### src/rtl/sc_cfg_pkg.sv
// Shared register map, FSM state type and status layout for the scanconverter
// configuration sequencer.
package sc_cfg_pkg;

    localparam int unsigned NUM_CFG_WORDS = 9;
    localparam int unsigned NUM_OUT_WORDS = 8;

    localparam logic [3:0] REG_HV0    = 4'd0;
    localparam logic [3:0] REG_HV2    = 4'd1;
    localparam logic [3:0] REG_HV3    = 4'd2;
    localparam logic [3:0] REG_XY0    = 4'd3;
    localparam logic [3:0] REG_XY2    = 4'd4;
    localparam logic [3:0] REG_MISC   = 4'd5;
    localparam logic [3:0] REG_SL0    = 4'd6;
    localparam logic [3:0] REG_SL2    = 4'd7;
    localparam logic [3:0] REG_CTRL   = 4'd8;
    localparam logic [3:0] REG_STATUS = 4'd9;

    localparam int unsigned ST_STATE_LSB   = 0;
    localparam int unsigned ST_DIRTY_LSB   = 2;
    localparam int unsigned ST_WR_ERR_BIT  = 11;
    localparam int unsigned ST_TIMEOUT_BIT = 12;

    typedef enum logic [1:0] {
        StIdle  = 2'd0,
        StArmed = 2'd1,
        StApply = 2'd2
    } seq_state_e;

    function automatic logic [31:0] pack_status(
        input logic [1:0]               st,
        input logic [NUM_CFG_WORDS-1:0] dirty,
        input logic                     wr_err,
        input logic                     timeout
    );
        logic [31:0] s;
        s = '0;
        s[ST_STATE_LSB +: 2]             = st;
        s[ST_DIRTY_LSB +: NUM_CFG_WORDS] = dirty;
        s[ST_WR_ERR_BIT]                 = wr_err;
        s[ST_TIMEOUT_BIT]                = timeout;
        return s;
    endfunction

endpackage

### src/rtl/sc_edge_timeout.sv
// VSYNC falling-edge detector and ARMED-state timeout counter for the
// configuration sequencer.
module sc_edge_timeout #(
    parameter int unsigned TIMEOUT_CYCLES = 4194304,
    parameter int unsigned TO_W           = 23
) (
    input  logic PCLK_OUT_i,
    input  logic reset_i,
    input  logic VSYNC_i,
    input  logic cnt_clr_i,
    input  logic cnt_inc_i,
    output logic edge_o,
    output logic expired_o
);

    localparam logic [TO_W-1:0] TermCount = TO_W'(TIMEOUT_CYCLES - 1);

    logic            vsync_prev_q;
    logic [TO_W-1:0] cnt_q;

    always_ff @(posedge PCLK_OUT_i) begin
        if (reset_i) begin
            vsync_prev_q <= 1'b1;
        end else begin
            vsync_prev_q <= VSYNC_i;
        end
    end

    always_ff @(posedge PCLK_OUT_i) begin
        if (reset_i) begin
            cnt_q <= '0;
        end else if (cnt_clr_i) begin
            cnt_q <= '0;
        end else if (cnt_inc_i) begin
            cnt_q <= cnt_q + 1'b1;
        end
    end

    always_comb begin
        edge_o    = vsync_prev_q & ~VSYNC_i;
        // A real VSYNC edge on the terminal count takes precedence over timeout.
        expired_o = (cnt_q == TermCount) & ~edge_o;
    end

endmodule

### src/rtl/sc_config_sequencer.sv
// Shadow/active configuration register file with a commit FSM that applies
// dirty shadow words on the VSYNC falling edge, immediately, or on timeout.
module sc_config_sequencer
    import sc_cfg_pkg::*;
#(
    parameter int unsigned TIMEOUT_CYCLES = 4194304,
    parameter int unsigned TO_W           = 23
) (
    input  logic        PCLK_OUT_i,
    input  logic        reset_i,
    input  logic        cpu_wr_i,
    input  logic        cpu_rd_i,
    input  logic [3:0]  cpu_addr_i,
    input  logic [31:0] cpu_wdata_i,
    output logic [31:0] cpu_rdata_o,
    input  logic        commit_req_i,
    input  logic        commit_imm_i,
    input  logic        VSYNC_i,
    output logic        busy_o,
    output logic        commit_done_o,
    output logic [31:0] hv_out_config_o,
    output logic [31:0] hv_out_config2_o,
    output logic [31:0] hv_out_config3_o,
    output logic [31:0] xy_out_config_o,
    output logic [31:0] xy_out_config2_o,
    output logic [31:0] misc_config_o,
    output logic [31:0] sl_config_o,
    output logic [31:0] sl_config2_o,
    output logic        testpattern_enable_o
);

    seq_state_e state_q, state_d;

    logic [NUM_OUT_WORDS-1:0][31:0] shadow_q;
    logic [NUM_OUT_WORDS-1:0][31:0] active_q;
    logic                           tp_shadow_q;
    logic                           tp_active_q;
    logic [NUM_CFG_WORDS-1:0]       dirty_q, dirty_d;
    logic                           wr_err_q, wr_err_d;
    logic                           timeout_q, timeout_d;
    logic [31:0]                    rdata_q, rdata_d;
    logic                           commit_done_q;

    logic vsync_fall;
    logic to_expired;
    logic cnt_clr;
    logic cnt_inc;
    logic apply_en;
    logic timeout_set;
    logic wr_ok;
    logic wr_drop;
    logic status_rd;

    sc_edge_timeout #(
        .TIMEOUT_CYCLES (TIMEOUT_CYCLES),
        .TO_W           (TO_W)
    ) u_edge_timeout (
        .PCLK_OUT_i (PCLK_OUT_i),
        .reset_i    (reset_i),
        .VSYNC_i    (VSYNC_i),
        .cnt_clr_i  (cnt_clr),
        .cnt_inc_i  (cnt_inc),
        .edge_o     (vsync_fall),
        .expired_o  (to_expired)
    );

    // FSM: state register
    always_ff @(posedge PCLK_OUT_i) begin
        if (reset_i) begin
            state_q <= StIdle;
        end else begin
            state_q <= state_d;
        end
    end

    // FSM: next state
    always_comb begin
        state_d = state_q;
        unique case (state_q)
            StIdle: begin
                if (commit_req_i) begin
                    state_d = commit_imm_i ? StApply : StArmed;
                end
            end
            StArmed: begin
                if (vsync_fall || to_expired) begin
                    state_d = StApply;
                end
            end
            StApply: state_d = StIdle;
            default: state_d = StIdle;
        endcase
    end

    // FSM: outputs and control strobes
    always_comb begin
        busy_o      = (state_q != StIdle);
        apply_en    = (state_q == StApply);
        cnt_inc     = (state_q == StArmed);
        cnt_clr     = (state_q == StIdle) & commit_req_i & ~commit_imm_i;
        timeout_set = (state_q == StArmed) & to_expired;
    end

    always_comb begin
        wr_ok     = cpu_wr_i & (state_q == StIdle) & (cpu_addr_i <= REG_CTRL);
        wr_drop   = cpu_wr_i & (state_q != StIdle);
        status_rd = cpu_rd_i & (cpu_addr_i == REG_STATUS);
    end

    always_ff @(posedge PCLK_OUT_i) begin
        if (reset_i) begin
            shadow_q    <= '0;
            tp_shadow_q <= 1'b0;
        end else if (wr_ok) begin
            if (cpu_addr_i == REG_CTRL) begin
                tp_shadow_q <= cpu_wdata_i[0];
            end else begin
                shadow_q[cpu_addr_i[2:0]] <= cpu_wdata_i;
            end
        end
    end

    // Only dirty words are copied so clean active words never see a write.
    always_ff @(posedge PCLK_OUT_i) begin
        if (reset_i) begin
            active_q    <= '0;
            tp_active_q <= 1'b0;
        end else if (apply_en) begin
            for (int i = 0; i < int'(NUM_OUT_WORDS); i++) begin
                if (dirty_q[i]) begin
                    active_q[i] <= shadow_q[i];
                end
            end
            if (dirty_q[REG_CTRL]) begin
                tp_active_q <= tp_shadow_q;
            end
        end
    end

    always_comb begin
        dirty_d = dirty_q;
        if (apply_en) begin
            dirty_d = '0;
        end
        if (wr_ok) begin
            dirty_d[cpu_addr_i] = 1'b1;
        end
    end

    // Status read clears the sticky flags, but a flag raised on the same edge survives.
    always_comb begin
        wr_err_d  = wr_err_q;
        timeout_d = timeout_q;
        if (status_rd) begin
            wr_err_d  = 1'b0;
            timeout_d = 1'b0;
        end
        if (wr_drop) begin
            wr_err_d = 1'b1;
        end
        if (timeout_set) begin
            timeout_d = 1'b1;
        end
    end

    always_comb begin
        rdata_d = '0;
        if (cpu_addr_i < REG_CTRL) begin
            rdata_d = shadow_q[cpu_addr_i[2:0]];
        end else if (cpu_addr_i == REG_CTRL) begin
            rdata_d = {31'b0, tp_shadow_q};
        end else if (cpu_addr_i == REG_STATUS) begin
            rdata_d = pack_status(state_q, dirty_q, wr_err_q, timeout_q);
        end
    end

    always_ff @(posedge PCLK_OUT_i) begin
        if (reset_i) begin
            dirty_q       <= '0;
            wr_err_q      <= 1'b0;
            timeout_q     <= 1'b0;
            rdata_q       <= '0;
            commit_done_q <= 1'b0;
        end else begin
            dirty_q       <= dirty_d;
            wr_err_q      <= wr_err_d;
            timeout_q     <= timeout_d;
            commit_done_q <= apply_en;
            if (cpu_rd_i) begin
                rdata_q <= rdata_d;
            end
        end
    end

    always_comb begin
        cpu_rdata_o          = rdata_q;
        commit_done_o        = commit_done_q;
        hv_out_config_o      = active_q[REG_HV0[2:0]];
        hv_out_config2_o     = active_q[REG_HV2[2:0]];
        hv_out_config3_o     = active_q[REG_HV3[2:0]];
        xy_out_config_o      = active_q[REG_XY0[2:0]];
        xy_out_config2_o     = active_q[REG_XY2[2:0]];
        misc_config_o        = active_q[REG_MISC[2:0]];
        sl_config_o          = active_q[REG_SL0[2:0]];
        sl_config2_o         = active_q[REG_SL2[2:0]];
        testpattern_enable_o = tp_active_q;
    end

endmodule

### config.mk
export PLATFORM = asap7
export DESIGN_NAME = sc_config_sequencer
export DESIGN_NICKNAME = d
export VERILOG_FILES = /design/src/rtl/sc_cfg_pkg.sv /design/src/rtl/sc_edge_timeout.sv /design/src/rtl/sc_config_sequencer.sv
export SDC_FILE = /design/constraint.sdc
export NUM_CORES = 1
export LEC_CHECK = 0
export ABC_AREA = 1
export CORE_MARGIN = 1
export CORE_UTILIZATION = 42
export CORNER = TC
export DETAILED_ROUTE_END_ITERATION = 16
export DONT_BUFFER_PORTS = 1
export PLACE_DENSITY = 0.56
export SLEW_MARGIN = 5
export SYNTH_ARGS = -nofsm -noshare
export SYNTH_HDL_FRONTEND = slang
export SYNTH_SLANG_ARGS = --single-unit
### constraint.sdc
# times in ps, capacitances in fF
create_clock -name PCLK_OUT_i -period 320 [get_ports PCLK_OUT_i]
set_clock_uncertainty 5 [all_clocks]
set_input_delay 32 -clock PCLK_OUT_i [delete_from_list [all_inputs] [get_ports PCLK_OUT_i]]
set_output_delay 32 -clock PCLK_OUT_i [all_outputs]
set_load 1 [all_outputs]
### asap7_excerpts/config.mk
# Some lines of asap7/config.mk
# A value set with ?= is a default, which the design's own settings replace.
export DONT_USE_CELLS          = *x1p*_ASAP7* *xp*_ASAP7*
export DONT_USE_CELLS          += SDF* ICG*
export PLACE_DENSITY ?= 0.60
export MIN_ROUTING_LAYER       ?= M2
export MIN_CLK_ROUTING_LAYER   ?= M4
export MAX_ROUTING_LAYER       ?= M7
### asap7_excerpts/tech.lef
# Some lines of asap7/lef/asap7_tech_1x_201209.lef
LAYER M1
  TYPE ROUTING ;
  DIRECTION VERTICAL ;
  PITCH 0.036 ;
  WIDTH 0.018 ;
END M1
LAYER M2
  TYPE ROUTING ;
  DIRECTION HORIZONTAL ;
  WIDTH 0.018 ;
  PITCH 0.045 0.036 ;
END M2
LAYER M3
  TYPE ROUTING ;
  DIRECTION VERTICAL ;
  PITCH 0.036 ;
  WIDTH 0.018 ;
END M3
LAYER M4
  TYPE ROUTING ;
  DIRECTION HORIZONTAL ;
  PITCH 0.048 ;
  WIDTH 0.024 ;
END M4
LAYER M5
  TYPE ROUTING ;
  DIRECTION VERTICAL ;
  PITCH 0.048 ;
  WIDTH 0.024 ;
END M5
LAYER M6
  TYPE ROUTING ;
  DIRECTION HORIZONTAL ;
  PITCH 0.064 ;
  WIDTH 0.032 ;
END M6
LAYER M7
  TYPE ROUTING ;
  DIRECTION VERTICAL ;
  PITCH 0.064 ;
  WIDTH 0.032 ;
  TYPE ROUTING ;
  DIRECTION VERTICAL ;
END M7
# Some lines of asap7/lef/asap7sc7p5t_28_R_1x_220121a.lef
SITE asap7sc7p5t
  CLASS CORE ;
  SIZE 0.054 BY 0.270 ;
END asap7sc7p5t
### asap7_excerpts/setRC.tcl
# Some lines of asap7/setRC.tcl
# kohm/um and fF/um, for estimates until the routed wires are extracted.
set_layer_rc -layer M2 -resistance 4.62311E-02 -capacitance 1.84542E-01
set_layer_rc -layer M3 -resistance 3.63251E-02 -capacitance 1.53955E-01
set_layer_rc -layer M4 -resistance 2.03083E-02 -capacitance 1.89434E-01
set_layer_rc -layer M5 -resistance 1.93005E-02 -capacitance 1.71593E-01
set_layer_rc -layer M6 -resistance 1.18619E-02 -capacitance 1.76146E-01
set_layer_rc -layer M7 -resistance 1.25311E-02 -capacitance 1.47030E-01
set_wire_rc -signal -resistance 3.23151E-02 -capacitance 1.73323E-01
set_wire_rc -clock -resistance 5.13971E-02 -capacitance 1.44549E-01
### asap7_excerpts/cells.lib
/* An excerpt, not the whole library; the values are those that the flow read. Cells: for some kinds
   of gate, the type with the most instances after synthesis. It also covers part of the worst setup
   path after synthesis. Delay tables are given for some arcs of that path. All files have the units
   and conditions of the first. Other cells, attributes and tables are omitted. */
/* asap7/lib/NLDM/asap7sc7p5t_INVBUF_RVT_TT_nldm_220122.lib.gz */
library (asap7sc7p5t_INVBUF_RVT_TT_nldm_211120) {
  delay_model : table_lookup;
  capacitive_load_unit (1,ff);
  leakage_power_unit : "1pW";
  time_unit : "1ps";
  voltage_unit : "1V";
  nom_temperature : 25;
  nom_voltage : 0.7;
  operating_conditions (PVT_0P7V_25C) {
    process : 1;
    temperature : 25;
    voltage : 0.7;
  }
  lu_table_template (delay_template_7x7_x1) {
    variable_1 : input_net_transition;
    variable_2 : total_output_net_capacitance;
  }
  cell (BUFx6f_ASAP7_75t_R) {
    area : 0.1458;
    pin (Y) {
      direction : output;
      function : "A";
      timing () {
        related_pin : "A";
        timing_sense : positive_unate;
        timing_type : combinational;
        cell_fall (delay_template_7x7_x1) {
          index_1 ("5, 10, 20, 40, 80, 160, 320");
          index_2 ("2.88, 5.76, 11.52, 23.04, 46.08, 92.16, 184.32");
          values ( \
            "15.8558, 18.1043, 21.8641, 28.5753, 41.4033, 66.7055, 117.228", \
            "17.6858, 19.9362, 23.7036, 30.4251, 43.2495, 68.5685, 119.083", \
            "21.2604, 23.4789, 27.2467, 33.9522, 46.7578, 72.028, 122.543", \
            "27.2737, 29.6023, 33.501, 40.2615, 53.0502, 78.4474, 128.971", \
            "35.5785, 38.1133, 42.1747, 49.1103, 61.9839, 87.2891, 137.748", \
            "46.8189, 49.6562, 54.0969, 61.3466, 74.2953, 99.6163, 150.213", \
            "62.2754, 65.5446, 70.569, 78.3292, 91.6669, 116.761, 167" \
          );
        }
      }
    }
    pin (A) {
      direction : input;
      capacitance : 1.20287;
    }
  }
  cell (INVx1_ASAP7_75t_R) {
    area : 0.04374;
    leakage_power () {
      value : 51.1588;
    }
    pin (Y) {
      direction : output;
      function : "!A";
    }
    pin (A) {
      direction : input;
      capacitance : 0.619928;
    }
  }
  cell (INVx4_ASAP7_75t_R) {
    area : 0.08748;
    pin (Y) {
      direction : output;
      function : "!A";
      timing () {
        related_pin : "A";
        timing_sense : negative_unate;
        timing_type : combinational;
        cell_rise (delay_template_7x7_x1) {
          index_1 ("5, 10, 20, 40, 80, 160, 320");
          index_2 ("2.88, 5.76, 11.52, 23.04, 46.08, 92.16, 184.32");
          values ( \
            "6.55403, 9.49216, 15.3197, 26.7619, 49.6712, 95.5237, 187.193", \
            "8.37148, 11.3026, 17.0486, 28.6026, 51.5135, 97.305, 188.964", \
            "11.1416, 14.9496, 20.9625, 32.5006, 55.386, 101.008, 192.745", \
            "14.9641, 20.2065, 28.0286, 40.0879, 62.8896, 108.81, 200.505", \
            "20.1329, 27.3178, 38.2356, 54.0581, 77.8081, 123.72, 214.89", \
            "27.1464, 37.1948, 52.3909, 74.2495, 105.985, 154.366, 245.071", \
            "36.9191, 50.6586, 71.3231, 102.13, 146.419, 210.227, 306.471" \
          );
        }
      }
    }
    pin (A) {
      direction : input;
      capacitance : 2.33645;
    }
  }
}
/* asap7/lib/NLDM/asap7sc7p5t_OA_RVT_TT_nldm_211120.lib.gz */
library (asap7sc7p5t_OA_RVT_TT_nldm_211120) {
  lu_table_template (delay_template_7x7_x1) {
    variable_1 : input_net_transition;
    variable_2 : total_output_net_capacitance;
  }
  cell (OA211x2_ASAP7_75t_R) {
    area : 0.11664;
    pin (Y) {
      direction : output;
      function : "(A1 * B * C) + (A2 * B * C)";
      timing () {
        related_pin : "A2";
        timing_sense : positive_unate;
        timing_type : combinational;
        cell_rise (delay_template_7x7_x1) {
          index_1 ("5, 10, 20, 40, 80, 160, 320");
          index_2 ("1.44, 2.88, 5.76, 11.52, 23.04, 46.08, 92.16");
          values ( \
            "25.6202, 29.7488, 36.6536, 48.8495, 71.9812, 117.597, 208.579", \
            "26.9436, 31.0814, 37.9788, 50.1807, 73.312, 118.939, 209.918", \
            "29.9906, 34.1595, 41.0495, 53.2659, 76.3967, 122.02, 213", \
            "35.6082, 39.7212, 46.6285, 58.8418, 81.9002, 127.527, 218.516", \
            "43.3734, 47.622, 54.6366, 67.0652, 90.2958, 135.911, 226.918", \
            "53.8112, 58.2052, 65.3006, 77.6609, 101.165, 146.851, 237.911", \
            "66.3498, 71.3217, 78.7288, 91.3359, 114.407, 160.049, 251.19" \
          );
        }
      }
    }
    pin (A1) {
      direction : input;
      capacitance : 0.488092;
    }
    pin (A2) {
      direction : input;
      capacitance : 0.516908;
    }
    pin (B) {
      direction : input;
      capacitance : 0.393812;
    }
    pin (C) {
      direction : input;
      capacitance : 0.404454;
    }
  }
  cell (OA21x2_ASAP7_75t_R) {
    area : 0.10206;
    leakage_power () {
      value : 177.822;
    }
    pin (Y) {
      direction : output;
      function : "(A1 * B) + (A2 * B)";
    }
    pin (A1) {
      direction : input;
      capacitance : 0.554684;
    }
    pin (A2) {
      direction : input;
      capacitance : 0.584891;
    }
    pin (B) {
      direction : input;
      capacitance : 0.572654;
    }
  }
}
/* asap7/lib/NLDM/asap7sc7p5t_SEQ_RVT_TT_nldm_220123.lib */
library (asap7sc7p5t_SEQ_RVT_TT_nldm_220123) {
  cell (DFFHQNx1_ASAP7_75t_R) {
    area : 0.2916;
    leakage_power () {
      value : 229.737;
    }
    pin (QN) {
      direction : output;
      function : "IQN";
    }
    pin (CLK) {
      direction : input;
      capacitance : 0.474736;
    }
    pin (D) {
      direction : input;
      capacitance : 0.558822;
    }
    ff (IQN,IQNN) {
      clocked_on : "CLK";
      next_state : "!D";
    }
  }
}
# == Use of the excerpt's cells after synthesis ==
# synth_cells_by_type
cell_type,n,total_area_um2
INVx1,623,27.250
DFFHQNx1,584,170.294
OA21x2,537,54.806
OA211x2,259,30.210
BUFx6f,6,0.875
INVx4,1,0.087
other types (25),957,91.023
total,2967,374.546

# == Cell delays on the worst setup path before layout ==
# No wires, ideal clock.
# synth_launch
kind,flip-flop to flip-flop
launch_clock_arrival_ps,0.0
# synth_path_arcs
cell_type,arc,edge_in_out,input_transition_ps,output_load_fF,arc_delay_ps,out_arrival_ps
DFFHQNx1,CLK -> QN,rise -> fall,0.0,7.42,75.6,75.6
INVx4,A -> Y,fall -> rise,63.4,5.77,24.4,100.0
NOR2x2,B -> Y,rise -> fall,28.3,15.48,38.9,138.8
BUFx6f,A -> Y,fall -> fall,59.5,10.70,37.2,176.0
NAND2x2,B -> Y,fall -> rise,18.4,9.16,29.1,205.0
BUFx2,A -> Y,rise -> rise,48.7,5.17,37.5,242.5
OA211x2,A2 -> Y,rise -> rise,27.2,0.56,29.5,272.0
# synth_capture
arrival_ps,272.0
t_required_ps,294.9
path_slack_ps,22.9

==> metrics <==
CP required=391 ps; final worst path period need=around 310 ps; Leak=around 410 nW; share of the synthesized area in the top cell type=0.455; pin count of the biggest net entering global routing=77; via count=26277; Residual DRC=0; worst hold slack=approximately 4.1 ps; Mapped Avg Cell Area=0.126 um2; gr usage total=0.119; most common library cells after synthesis=623 x INVx1, 584 x DFFHQNx1, 537 x OA21x2, 319 x NAND2x1, 259 x OA211x2; Peak VDD IR=4.72 mV; Compound-Gate Fraction of Synth Area=0.310; FP Rows=110; TNS Setup=0 ps; xor/xnor share of the synthesized area=0; most frequent CP cell=BUFx6f; routed wire length per instance=3.06 um; core footprint=between 800 and 900 um2; post-synthesis adder-cell area fraction=0; Syn Inst Count=between 2000 and 3000; depth of the CTS H-tree=2; synth unique cells=31; vias in the first global route=~24000; Period Utilization, post-route=0.980; register area share after synthesis=0.455; IO buf count=0; Clock Root Buffer=BUFx8; DP HPWL=approximately 7000 um; maxcap violations=0; Peak Freq=roughly 3.2 GHz; CP Launch Type=flop; CTS tree=done; area leader, netlist=DFFHQNx1; status=finished clean; Crit path arrival time=roughly 380 ps; die height=about 32 um; synthesis-stage register bit count=just under 600; Clock Latency Late Sink=roughly 96 ps; top-count cell post-synth=INVx1; Max transition margin=0.461; synth warn=1; I/O Pins=334; Routed Antenna Nets=0; clock buffer depth=3; Critical Path Sink Type=flop; CTS Buf Count=35; largest family of logic cells by synthesized area=compound AO/OA/AOI/OAI gates; share of cells above drive strength 1=0.386; Area growth, synth to finish=8.49%; final setup vio count=0; initial DRC count=585; Reg clk slew, reported paths=~27 ps; Mapped Nets=between 3000 and 4000; Util after Layout=0.459; crit path kind=reg2reg; first-pass GRT wire length=about 15000 um; Async SR Flop Fraction=0; simple-gate portion of the synthesized area=0.119; max FFs per register=between 200 and 300; Largest Register=shadow_q; top_reg_cell synth=DFFHQNx1; Remaining Overflow, GRT=0; vias per cell=~7.8; ranking of synthesized cells by area=DFFHQNx1 45%, OA21x2 15%, OA211x2 8.1%; Final Hold Fails=0; Hold Path Class=in2reg; full die area=1020 um2; final wirelength=~10000 um; slowest stage delay, CP=62 ps; n_diodes=0; unrepaired setup endpoints after global routing=false; critical-path cell with the highest stage delay=DFFHQNx1; worst-path fanout max=between 40 and 50; drt pass-1 iters=4; Initial Util=0.423; slew of the pin with the lowest slew margin=between 150 and 200 ps; fillcell total=roughly 4600; critical-path cell list=BUFx3 -> NOR2x2 -> BUFx6f -> NAND2x2 -> BUFx6f -> NAND2x1 -> OA211x2; Routability Congestion=between 0.5 and 0.6; max-slew violation count=0; fin nets=between 3000 and 4000; Post-Syn Area=375 um2; die width=about 32 um; PwrDens=10400 nW/um2; number of clock sinks=about 580
## metrics by stage
step | instance area, um2 | total power, mW | cells | worst slack, ps
detailed placement | 377 | 2.53 | 3125 | 18.0
CTS | 406 | 4.25 | 3382 | 11.3
finish | 406 | 4.23 | 3384 | 6.31
global route | 406 | 4.32 | 3384 | 3.20
floorplan | 375 | 2.50 | 2967 | 22.9
global placement | 377 | 2.52 | 3125 | 23.5
## final timing paths
path | start | to | slack (ps) | cells after the start
max | state_q[1]$_SDFFE_PP0P_ | hv_out_config2_o[30]$_SDFFE_PP0P_ | 6 | 7
min | cpu_wdata_i[18] | shadow_q[18]$_SDFFE_PP0P_ | 4 | 6
max reg2reg | state_q[1]$_SDFFE_PP0P_ | hv_out_config2_o[30]$_SDFFE_PP0P_ | 6 | 7
min reg2reg | u_edge_timeout.cnt_q[1]$_SDFFE_PP0P_ | u_edge_timeout.cnt_q[1]$_SDFFE_PP0P_ | 55 | 1
## layer usage
layer / wire [um] / GRT usage / part of all wire / vias to the layer above
M1: - / - / - / 9813
M2: 3830 / 0.257 / 0.37 / 14815
M3: 5420 / 0.267 / 0.52 / 1372
M4: 784 / 0.0289 / 0.076 / 273
M5: 301 / 0.0205 / 0.029 / 2
M6: 0 / 0 / 0 / 2
M7: 1 / 0 / 0.000097 / -
## critical path: cells and delay by family, from the launching register on
kind	cells	cell delay, ps
AO/OA/AOI/OAI	1	30
buffers and inverters	3	95
flip-flops	1	62
AND/OR/NAND/NOR	3	59
## area by class of cell
| type | instances | area [um2] | share of cell area |
|---|---|---|---|
| sequential | 584 | 170 | 0.419 |
| multi-input combinational | 1547 | 161 | 0.395 |
| inverter | 632 | 27.9 | 0.0687 |
| timing repair buffer | 286 | 24.8 | 0.0610 |
| clock buffer | 54 | 14.1 | 0.0347 |
| tap | 276 | 8.05 | 0.0198 |
| clock inverter | 5 | 0.642 | 0.00158 |
## placed cells by master (no fill, tap or decap), types with 9 or more instances in the layout
master and instances:
AO21x1 42, BUFx2 201, INVx1 621, OA211x2 259
DFFHQNx1 583, AND3x1 31, NAND2x2 9, OAI21x1 23
AOI21x1 93, AND2x2 34, BUFx6f 40, NAND2x1 319
OA21x2 537, NOR2x1 55, BUFx3 46, BUFx16f 32
AO22x1 64, OR3x1 31, AOI22x1 29
## power breakdown
group,internal (mW),switching (mW),total [mW]
sequential,2.21,0.0121,2.22
clock,0.924,0.784,1.71
combinational,0.118,0.188,0.307
## timing repair
action	in CTS	in global routing
hold endpoints to repair	296	0
hold buffers	198	0
setup buffers	0	2
endpoints found under the setup margin	0	9
## logic make-up (layout without fill, tap and decap cells)
| family | count (synthesis) | in the layout |
|---|---|---|
| and+or+nand+nor | 494 | 494 |
| DFF | 584 | 584 |
| AOI/OAI and AO/OA | 1053 | 1053 |
| buffers and inverters | 836 | 977 |
Power figures use the tool's default switching activity.
